<file path="config.mk">
export PLATFORM = ihp-sg13g2
export DESIGN_NAME = mar_burst_gen_flat
export DESIGN_NICKNAME = d
export VERILOG_FILES = /design/src/rtl/mar_burst_gen_pkg.sv /design/src/rtl/mar_burst_gen_if.sv /design/src/rtl/mar_burst_gen_port_b_map.sv /design/src/rtl/mar_burst_gen.sv /design/src/flat_wrapper.sv
export SDC_FILE = /design/constraint.sdc
export NUM_CORES = 1
export LEC_CHECK = 0
export BUFFER_PORTS_ARGS = -buffer_cell sg13g2_buf_4
export CAP_MARGIN = 20
export CORE_ASPECT_RATIO = 0.5
export CORE_MARGIN = 20
export CORE_UTILIZATION = 36
export CTS_BUF_LIST = sg13g2_buf_8 sg13g2_buf_16
export DETAILED_ROUTE_END_ITERATION = 7
export GPL_TIMING_DRIVEN = 0
export PLACE_DENSITY_LB_ADDON = 0.05
export RECOVER_POWER = 100
export SETUP_SLACK_MARGIN = 0.4
export SYNTH_ARGS = -nofsm -noshare
export SYNTH_HDL_FRONTEND = slang
export SYNTH_SLANG_ARGS = --single-unit
</file>
<file path="constraint.sdc">
create_clock -name clk -period 1.4 [get_ports clk]
set_input_delay 0.14 -clock clk [delete_from_list [all_inputs] [get_ports clk]]
set_output_delay 0.14 -clock clk [all_outputs]
set_load 0.1 [all_outputs]
</file>
<file path="src/rtl/mar_burst_gen_pkg.sv">
// Shared types and port-B mode codes for the burst address generator.
package mar_pkg;

  typedef enum logic {
    IDLE  = 1'b0,
    BURST = 1'b1
  } state_t;

  localparam logic [1:0] BMODE_CPL = 2'd0;
  localparam logic [1:0] BMODE_MIR = 2'd1;
  localparam logic [1:0] BMODE_NXT = 2'd2;

endpackage

</file>
<file path="src/rtl/mar_burst_gen_if.sv">
// Request/handshake bundle between the controller and the burst address generator.
interface mar_burst_gen_if #(
  parameter int ADDR_W = 11,
  parameter int LEN_W  = 4
);
  logic              start;
  logic [ADDR_W-1:0] start_addr;
  logic [LEN_W-1:0]  start_len;
  logic [1:0]        b_mode;
  logic              abort;
  logic              ready;
  logic [ADDR_W-1:0] addr_a;
  logic [ADDR_W-1:0] addr_b;
  logic              valid;
  logic              busy;
  logic              done;

  modport master (
    output start, start_addr, start_len, b_mode, abort, ready,
    input  addr_a, addr_b, valid, busy, done
  );

  modport slave (
    input  start, start_addr, start_len, b_mode, abort, ready,
    output addr_a, addr_b, valid, busy, done
  );
endinterface

</file>
<file path="src/rtl/mar_burst_gen_port_b_map.sv">
// Port-B address derivation: complement, mirror or next address of port A.
module mar_port_b_map
  import mar_pkg::*;
#(
  parameter int ADDR_W = 11,
  parameter int STRIDE = 1
) (
  input  logic [ADDR_W-1:0] addr,
  input  logic [1:0]        mode,
  output logic [ADDR_W-1:0] addrB
);
  localparam logic [ADDR_W-1:0] STEP = ADDR_W'(STRIDE);

  // Mode 3 is not a defined mapping and falls back to complement.
  always_comb begin
    addrB = ~addr;
    case (mode)
      BMODE_MIR: addrB = addr;
      BMODE_NXT: addrB = addr + STEP;
      default:   addrB = ~addr;
    endcase
  end
endmodule

</file>
<file path="src/rtl/mar_burst_gen.sv">
// Burst address generator: latches a base address, then steps it by STRIDE per accepted beat.
// state | meaning:  IDLE | waiting for start ;  BURST | beats outstanding on valid/ready
module mar_burst_gen
  import mar_pkg::*;
#(
  parameter int ADDR_W = 11,
  parameter int LEN_W  = 4,
  parameter int STRIDE = 1
) (
  input  logic           clk,
  input  logic           rst_n,
  mar_burst_gen_if.slave bus
);
  localparam logic [ADDR_W-1:0] STEP = ADDR_W'(STRIDE);

  state_t            stateQ, stateD;
  logic [ADDR_W-1:0] addrAQ, addrAD;
  logic [ADDR_W-1:0] addrBQ, addrBD;
  logic [ADDR_W-1:0] addrNext, mapIn, mapOut;
  logic [LEN_W-1:0]  remQ, remD;
  logic [1:0]        modeQ, modeD, mapMode;
  logic              validQ, validD;
  logic              busyQ;
  logic              doneQ, doneD;

  // One mapper serves both the first beat (live inputs) and later beats (registered mode).
  assign addrNext = addrAQ + STEP;
  assign mapIn    = (stateQ == IDLE) ? bus.start_addr : addrNext;
  assign mapMode  = (stateQ == IDLE) ? bus.b_mode : modeQ;

  mar_port_b_map #(
    .ADDR_W (ADDR_W),
    .STRIDE (STRIDE)
  ) uMap (
    .addr  (mapIn),
    .mode  (mapMode),
    .addrB (mapOut)
  );

  always_ff @(posedge clk or negedge rst_n) begin
    if (!rst_n) begin
      stateQ <= IDLE;
      addrAQ <= '0;
      addrBQ <= '0;
      remQ   <= '0;
      modeQ  <= '0;
      validQ <= 1'b0;
      busyQ  <= 1'b0;
      doneQ  <= 1'b0;
    end else begin
      stateQ <= stateD;
      addrAQ <= addrAD;
      addrBQ <= addrBD;
      remQ   <= remD;
      modeQ  <= modeD;
      validQ <= validD;
      busyQ  <= (stateD == BURST);
      doneQ  <= doneD;
    end
  end

  always_comb begin
    stateD = stateQ;
    addrAD = addrAQ;
    addrBD = addrBQ;
    remD   = remQ;
    modeD  = modeQ;
    validD = validQ;
    doneD  = 1'b0;
    if (bus.abort) begin
      stateD = IDLE;
      validD = 1'b0;
    end else begin
      case (stateQ)
        IDLE: begin
          if (bus.start) begin
            addrAD = bus.start_addr;
            addrBD = mapOut;
            remD   = bus.start_len;
            modeD  = bus.b_mode;
            validD = 1'b1;
            stateD = BURST;
          end
        end
        BURST: begin
          if (validQ && bus.ready) begin
            if (remQ != '0) begin
              addrAD = addrNext;
              addrBD = mapOut;
              remD   = remQ - 1'b1;
            end else begin
              validD = 1'b0;
              doneD  = 1'b1;
              stateD = IDLE;
            end
          end
        end
        default: stateD = IDLE;
      endcase
    end
  end

  assign bus.addr_a = addrAQ;
  assign bus.addr_b = addrBQ;
  assign bus.valid  = validQ;
  assign bus.busy   = busyQ;
  assign bus.done   = doneQ;
endmodule

</file>
<file path="src/flat_wrapper.sv">
// flat-port wrapper written by rule: the top's interface ports become plain ports
module mar_burst_gen_flat import mar_pkg::*;
#(
  parameter int ADDR_W = 11,
  parameter int LEN_W  = 4,
  parameter int STRIDE = 1
)
  (clk, rst_n, bus_start, bus_start_addr, bus_start_len, bus_b_mode, bus_abort, bus_ready, bus_addr_a, bus_addr_b, bus_valid, bus_busy, bus_done);
  mar_burst_gen_if #(.ADDR_W(ADDR_W), .LEN_W(LEN_W)) bus_i ();
  input  logic clk;
  input  logic rst_n;
  input wire logic [$bits(bus_i.start)-1:0] bus_start;
  input wire logic [$bits(bus_i.start_addr)-1:0] bus_start_addr;
  input wire logic [$bits(bus_i.start_len)-1:0] bus_start_len;
  input wire logic [$bits(bus_i.b_mode)-1:0] bus_b_mode;
  input wire logic [$bits(bus_i.abort)-1:0] bus_abort;
  input wire logic [$bits(bus_i.ready)-1:0] bus_ready;
  output wire logic [$bits(bus_i.addr_a)-1:0] bus_addr_a;
  output wire logic [$bits(bus_i.addr_b)-1:0] bus_addr_b;
  output wire logic [$bits(bus_i.valid)-1:0] bus_valid;
  output wire logic [$bits(bus_i.busy)-1:0] bus_busy;
  output wire logic [$bits(bus_i.done)-1:0] bus_done;
  assign bus_i.start = bus_start;
  assign bus_i.start_addr = bus_start_addr;
  assign bus_i.start_len = bus_start_len;
  assign bus_i.b_mode = bus_b_mode;
  assign bus_i.abort = bus_abort;
  assign bus_i.ready = bus_ready;
  assign bus_addr_a = bus_i.addr_a;
  assign bus_addr_b = bus_i.addr_b;
  assign bus_valid = bus_i.valid;
  assign bus_busy = bus_i.busy;
  assign bus_done = bus_i.done;
  mar_burst_gen #(.ADDR_W(ADDR_W), .LEN_W(LEN_W), .STRIDE(STRIDE)) u_core (.clk(clk), .rst_n(rst_n), .bus(bus_i));
endmodule
</file>
==> results of run 1 <==
## per-layer routing
layer	up-vias	global-route usage (%)	share of wire [%]
Metal1	1190	-	-
Metal2	1136	16.91	49
Metal3	62	12.84	48
Metal4	2	0	2.8
Metal5	-	0	0.027
## timing repair
item / CTS / global route
hold endpoints to repair: 0 / 0
setup buffers: 29 / 14
resized for setup: 65 / 19
pin swaps: 28 / 11
endpoints found under the setup margin: 31 / 28
## worst max-delay path, stage by stage, from the launching register on
cell,delay (ns)
dfrbpq_2,0.19
buf_8,0.07
buf_16,0.06
buf_2,0.08
buf_16,0.08
nand4_1,0.15
or4_1,0.20
nand3_1,0.09
nand4_1,0.17
buf_1,0.11
nand4_1,0.04
nand3_1,0.07
## cell type report
type	count	share of cell area, %
multi-input combinational	202	35.90
sequential	31	25.71
buffer	15	6.737
timing repair buffer	112	26.71
clock buffer	9	3.551
clock inverter	7	0.6373
inverter	6	0.7587
## cells by family (layout without fill, tap and decap cells)
logic type	after synthesis	in the layout	synth area share, %
mux	8	8	3.826
simple gates	125	125	31.13
compound gates	59	59	14.97
xor+xnor	10	10	3.826
flops	31	31	40.03
buf+inv	21	149	6.217
## sequential cells by signal (all words and copies together), names as in the netlist
name               cells
u_core.bus.addr_a     11
u_core.bus.addr_b     11
u_core.bus.done        1
u_core.bus.valid       1
u_core.modeQ           2
u_core.remQ            4
u_core.stateQ          1
## synth_stat cells
cell type,count
dfrbpq_1,31
o21ai_1,30
nand2_1,27
nand3_1,23
a21oi_1,19
nand2b_1,12
and2_1,10
buf_1,9
nor2_1,9
mux2_1,8
nand4_1,8
nor3_1,8
and3_1,5
inv_1,5
xnor2_1,5
xor2_1,5
a21o_1,4
a22oi_1,4
nand3b_1,4
nor4_1,4
and4_1,3
buf_4,3
or2_1,3
a221oi_1,2
buf_8,2
nor2b_1,2
or3_1,2
or4_1,2
and4_2,1
buf_16,1
inv_2,1
nor2b_2,1
nor4_2,1
## stage by stage
stage	setup WS, ns	total power, mW	hold WS (ns)	cell area [um^2]	setup TNS [ns]
2_1_floorplan	-0.1004	2.877	0.1927	4030	-0.2747
5_1_grt	-0.1552	4.535	0.08658	5978	-0.5930
3_3_place_gp	-0.04013	3.303	0.2781	4697	-0.05459
3_5_place_dp	-0.4994	3.366	0.2817	4864	-8.932
6_report	-0.04190	4.356	0.1044	5978	-0.06935
4_1_cts	0.01170	4.369	0.09659	5842	0
## final timing paths
| check | start | endpoint | slack (ns) | cells after the start |
|---|---|---|---|---|
| worst max-delay path | u_core.bus.addr_a[3]$_DFFE_PN0P_ | u_core.bus.addr_b[8]$_DFFE_PN0P_ | -0.04 | 11 |
| worst min-delay path | bus_abort | u_core.stateQ$_DFF_PN0_ | 0.10 | 2 |
| worst max register to register | u_core.bus.addr_a[3]$_DFFE_PN0P_ | u_core.bus.addr_b[8]$_DFFE_PN0P_ | -0.04 | 11 |
| worst min register to register | u_core.bus.addr_b[0]$_DFFE_PN0P_ | u_core.bus.addr_b[0]$_DFFE_PN0P_ | 0.28 | 2 |
| max in group asynchronous | rst_n | u_core.stateQ$_DFF_PN0_ | 0.39 | 4 |
| min in group asynchronous | rst_n | u_core.bus.addr_b[2]$_DFFE_PN0P_ | 0.38 | 2 |
## power breakdown
part	internal, mW	switching [mW]
sequential	1.53	0.139
combinational	0.719	1.20
clock	0.486	0.289
==> metrics list, run 1 <==
- The max-slew violation count is 0.
- Clock Sinks: 31
- IO Count: 47
- Counting tap cells, the placed design contains a total of 323 instances.
* Via count of the first global-routing pass: 2310
- Number of non-filler instances in the completed layout: 382
- The top cell type by area accounts for 40.03% of the synthesized area.
- Fin crit share: 103.0%
- In this run the tightest slew margin relative to its limit is 82.30%.
- Detail Route Antenna Nets: 0
* Seq cells post-synth: 31
- Die span in y: 112.6 um
- Type of destination of the critical path: flip-flop
- Standard-cell row count: 18
* Maximum clock rate: 693.5 MHz
* Number of H-tree branching levels: 3
* Combined global-route utilization of all metal layers: 7.320%
- Number of max-cap violations: 0
- Net Count, Synth: 276
- The post-route netlist has 30.37% of its cells at a drive strength greater than 1.
- The final layout contains routed wiring with a total length of 11.15 mm.
- Initial core utilization: 38.47%
- Largest area contributor in the netlist: dfrbpq_1
* Input/output buffers: 46
- Amount of wire on Metal4 after detailed routing: 316 um
* Most common cell after layout, fill and taps aside: buf_1
- For the worst setup path, the data arrival time is 1.49 ns.
* Required time of the worst setup path: 1.45 ns
- Final Skew: 0.002661 ns
* Number of remaining DRC errors: 0
* Worst slew pin tran: 0.4437 ns
* Layout Area Growth over Synthesis: 57.58%
* Metal3 wire length: 5.337 mm
* Final hold violations: 0
- Violations in the final reports: setup timing
- Setup violations remaining at the end of the flow were counted as 3.
* Count of inserted tapcells: 0
* End-of-flow core utilization: 60.61%
* Cells taking the most area after synthesis: dfrbpq_1 40%, o21ai_1 7.2%, nand3_1 5.5%, nand2_1 5.2%, a21oi_1 4.5%
- The number of antenna violations at the first check in global routing is 0.
- The worst hold path belongs to the class in2reg.
* Fin crit period: 1.442 ns
- Using the TritonRoute via totals, the vias-per-cell ratio works out to 6.257.
* Estimated wirelength of the detail-placed design: 8.041 mm
- Cell count after synthesis: 254
- First-iteration detailed-routing DRC count: 134
- Hold buffer count at CTS: 0
* Leading cell types in the layout, fill and taps excluded: 55 x buf_1, 30 x o21ai_1, 29 x buf_4
- Counting along the longest clock path gives a buffer depth of 2.
- Clock slew at the register clock pins of the worst setup and hold paths: 0.03 ns
* Multi-input logic area: 2146 um^2
* Leakage power: 303.7 nW
- Category of the most critical setup path: reg2reg
* Pwr per Cell Area: 728.6 nW/um^2
- Length of routed wiring on Metal2: 5.487 mm
- Setup repair after global routing could not meet its margin everywhere.
* NumNets Final: 399
- Pin count of the biggest net entering global routing: 9
* Synthesized area: 3794 um^2
- Sequential elements use 40.03% of the synthesized area.
* Cell variety after synth: 33
- Worst setup slack after layout: -0.04190 ns
- The average instance in the mapped netlist occupies 14.94 um^2.
- The flow ran to the end, but the final reports show violations.
- The number of max-fanout violations in the final report is 0.
- Diodes inserted: 0
* 1st-pass router iterations: 4
* Die boundary width: 185.2 um
* Layout fillers: 501
- WL/cell: 29.18 um
- Wire length of the first global-routing pass: 16.61 mm
* Clock latency of the later-clocked register in the worst-skew pair: 0.17 ns
* Crit start category: flip-flop
- Number of buffers inserted during clock tree synthesis: 9
* TritonCTS clock tree: built
- Total number of vias: 2390
- At the end of routability-driven placement, the weighted congestion stood at 0.5096.
- The root buffer cell chosen for the clock tree is buf_8.
- Ys Warns: 1
- Placeable core region: 9863 um^2
* Register Area: 1537 um^2
* Largest vdd supply drop: 0.01151 V
* Die area: 20850 um^2
* Leftover overflow at the end of global routing: 0
* Largest fanout of any net on the critical path: 7
No activity file was read; power rests on OpenSTA's default activity.
==> run 2, diff against run 1 <==
--- a/config.mk
+++ b/config.mk
@@ -13,7 +13,7 @@
 export CTS_BUF_LIST = sg13g2_buf_8 sg13g2_buf_16
 export DETAILED_ROUTE_END_ITERATION = 7
 export GPL_TIMING_DRIVEN = 0
-export PLACE_DENSITY_LB_ADDON = 0.05
+export PLACE_DENSITY_LB_ADDON = 0.12
 export RECOVER_POWER = 100
 export SETUP_SLACK_MARGIN = 0.4
 export SYNTH_ARGS = -nofsm -noshare
==> metrics list, run 2 (synthesis gave the netlist of run 1 again) <==
- TritonCTS clock tree: built
- For this design the ratio of total power to cell area is 727.8 nW/um^2.
- The library cells used most frequently in the layout, excluding fill and tap cells, are 56 x buf_1, 30 x o21ai_1, 27 x buf_4.
- First-iteration detailed-routing DRC count: 161
* Required time of the worst setup path: 1.45 ns
* Weighted congestion reported at the end of routability-driven placement: 0.5120
- Count of inserted tapcells: 0
- IO Count: 47
* Hold_ws: 0.1045 ns
- In the post-route analysis, the smallest setup slack over all paths is -0.02731 ns.
- The first global-routing pass estimated 16.04 mm of wire.
- The via count of the first global-routing pass is 2356.
* Relative slew slack: 82.84%
- Setup repair after global routing missed its margin: true
* Number of remaining DRC errors: 0
- Clock latency of the later-clocked register in the worst-skew pair: 0.17 ns
- Clock slew at the register clock pins of the worst setup and hold paths: 0.03 ns
- Port buffering added 46 buffers.
* Clk buf depth: 2
- R2r setup slk: -0.03 ns
* Number of H-tree branching levels: 3
* Standard-cell row count: 18
- The largest individual stage delay along the critical path comes from the cell dfrbpq_2.
- Combined global-route utilization of all metal layers: 6.989%
* Largest vdd supply drop: 0.007270 V
* Worst Hold Class: in2reg
* Final-report setup violation count: 1
- In the detailed route, the total length drawn on Metal3 is 5.295 mm.
* NumNets Final: 392
- The number of max-fanout violations in the final report was 0.
- Die boundary width: 185.2 um
* Largest fanout of any net on the critical path: 5
* Crit start category: flip-flop
* End-of-flow core utilization: 59.49%
- The number of antenna violations at the first check in global routing came to 0.
* Maximum clock rate: 700.6 MHz
- The wire-length estimate of the detail-placed layout is 7.956 mm.
* Violations in the final reports: setup timing
- Wirelength, routed: 11.04 mm
- Diodes inserted: 0
* Clock Sinks: 31
- Arrival time reported for the critical path endpoint: 1.47 ns
- CP bufs+invs: 3
* Category of the most critical setup path: reg2reg
- On the final layout, the worst clock skew is 0.003680 ns.
- Layout Area Growth over Synthesis: 54.66%
- Number of max-cap violations: 0
- Final hold violations: 0
- The floorplan step set the die height to 112.6 um.
- Pin count of the biggest net entering global routing: 9
* Initial core utilization: 38.47%
- Fin crit period: 1.427 ns
* Total number of vias: 2339
- Detail Route Antenna Nets: 0
* WL/cell: 29.43 um
- Fill cells in the final layout number 511.
- The first detailed-routing pass ran for 4 iterations.
- Number of buffers inserted during clock tree synthesis: 9
- Root Buffer Master: buf_8
- Amount of wire on Metal4 after detailed routing: 436 um
- Die area: 20850 um^2
- Leakage power: 309.3 nW
* Number of slew-limit violations in the final report: 0
* Leftover overflow at the end of global routing: 0
- Dominant delay contributor by cell family on the critical path: simple AND/OR/NAND/NOR gates
- After floorplanning, the core was sized to cover 9863 um^2.
- Of the cells placed in the final design, the portion with a size suffix greater than 1 is 27.73%.
- Vias per inst: 6.237
* Cell Chain, Critical Path: buf_8 > buf_16 > and4_2 > mux2_1 > a221oi_1 > buf_2 > nand4_1 > a22oi_1 > nand3_1
- Fin crit share: 102.0%
- Length of routed wiring on Metal2: 5.305 mm
- For this run, the slowest stage of the critical path takes 0.19 ns.
* Type of destination of the critical path: flip-flop
- In this run, post-CTS hold repair placed 0 buffers.
- Worst slew pin tran: 0.4304 ns
- Leaving out fill and tap cells, the most frequent cell in the layout is buf_1.
- The run finished, with violations left.
[run 2: changes by cell type in the layout (fill, tap and decap cells not counted), moves of 2 or more]
| cell | delta |
|---|---|
| nand2_2 | -3 |
| buf_4 | -2 |
| nand2_1 | +3 |
| buf_16 | +2 |
| buf_8 | -7 |
[run 2: final timing paths]
check / start / end / depth (start not counted)
max in group asynchronous: rst_n / u_core.modeQ[1]$_DFFE_PN0P_ / 4
worst min register to register: u_core.bus.addr_b[2]$_DFFE_PN0P_ / u_core.bus.addr_b[2]$_DFFE_PN0P_ / 2
min in group asynchronous: rst_n / u_core.bus.addr_b[6]$_DFFE_PN0P_ / 2
worst max-delay path: u_core.bus.addr_a[1]$_DFFE_PN0P_ / u_core.bus.addr_b[9]$_DFFE_PN0P_ / 9
worst max register to register: u_core.bus.addr_a[1]$_DFFE_PN0P_ / u_core.bus.addr_b[9]$_DFFE_PN0P_ / 9
worst min-delay path: bus_abort / u_core.stateQ$_DFF_PN0_ / 2
[run 2: repair_timing]
| action | CTS | global route |
|---|---|---|
| pin swaps | 26 | 21 |
| endpoints found under the setup margin | 31 | 28 |
| gates resized for setup | 60 | 20 |
| setup buffers | 29 | 7 |
[run 2: metal layers]
layer | track usage [%] | share of wire [%]
Metal3 | 12.56 | 48
Metal4 | 0.1555 | 4.0
Metal2 | 15.60 | 48
Metal5 | 0 | 0
[run 2: report_power, final]
part | switching (mW) | internal [mW] | total (mW)
clock network | 0.294 | 0.486 | 0.781
logic | 1.19 | 0.653 | 1.84
registers | 0.124 | 1.53 | 1.65
total | 1.60 | 2.67 | 4.27
[run 2: worst register-to-register path: stages (launching register included)]
cell and delay (ns):
dfrbpq_2 0.19, buf_8 0.08, buf_16 0.07, and4_2 0.19
mux2_1 0.19, a221oi_1 0.14, buf_2 0.13, nand4_1 0.15
a22oi_1 0.11, nand3_1 0.07
[run 2: metrics by stage]
stage	TNS [ns]	instances	worst slack [ns]	total power [mW]	cell area, um^2
after floorplan	-0.2747	254	-0.1004	2.877	4030
after global placement	-0.04352	300	-0.03174	3.300	4697
after detailed placement	-7.974	323	-0.4527	3.362	4864
after CTS	0	368	0.008208	4.364	5842
after global routing	-0.5426	375	-0.08707	4.432	5868
final	-0.02731	375	-0.02731	4.271	5868
[run 2: area by class of cell]
| cell class | count | area (um^2) | area share [%] |
|---|---|---|---|
| Clock buffer | 9 | 212.3 | 3.618 |
| Multi-Input combinational cell | 202 | 2125 | 36.21 |
| Buffer | 15 | 386.5 | 6.586 |
| Inverter | 6 | 61.69 | 1.051 |
| Sequential cell | 31 | 1537 | 26.19 |
| Clock inverter | 7 | 38.10 | 0.6494 |
| Timing Repair Buffer | 105 | 1508 | 25.70 |
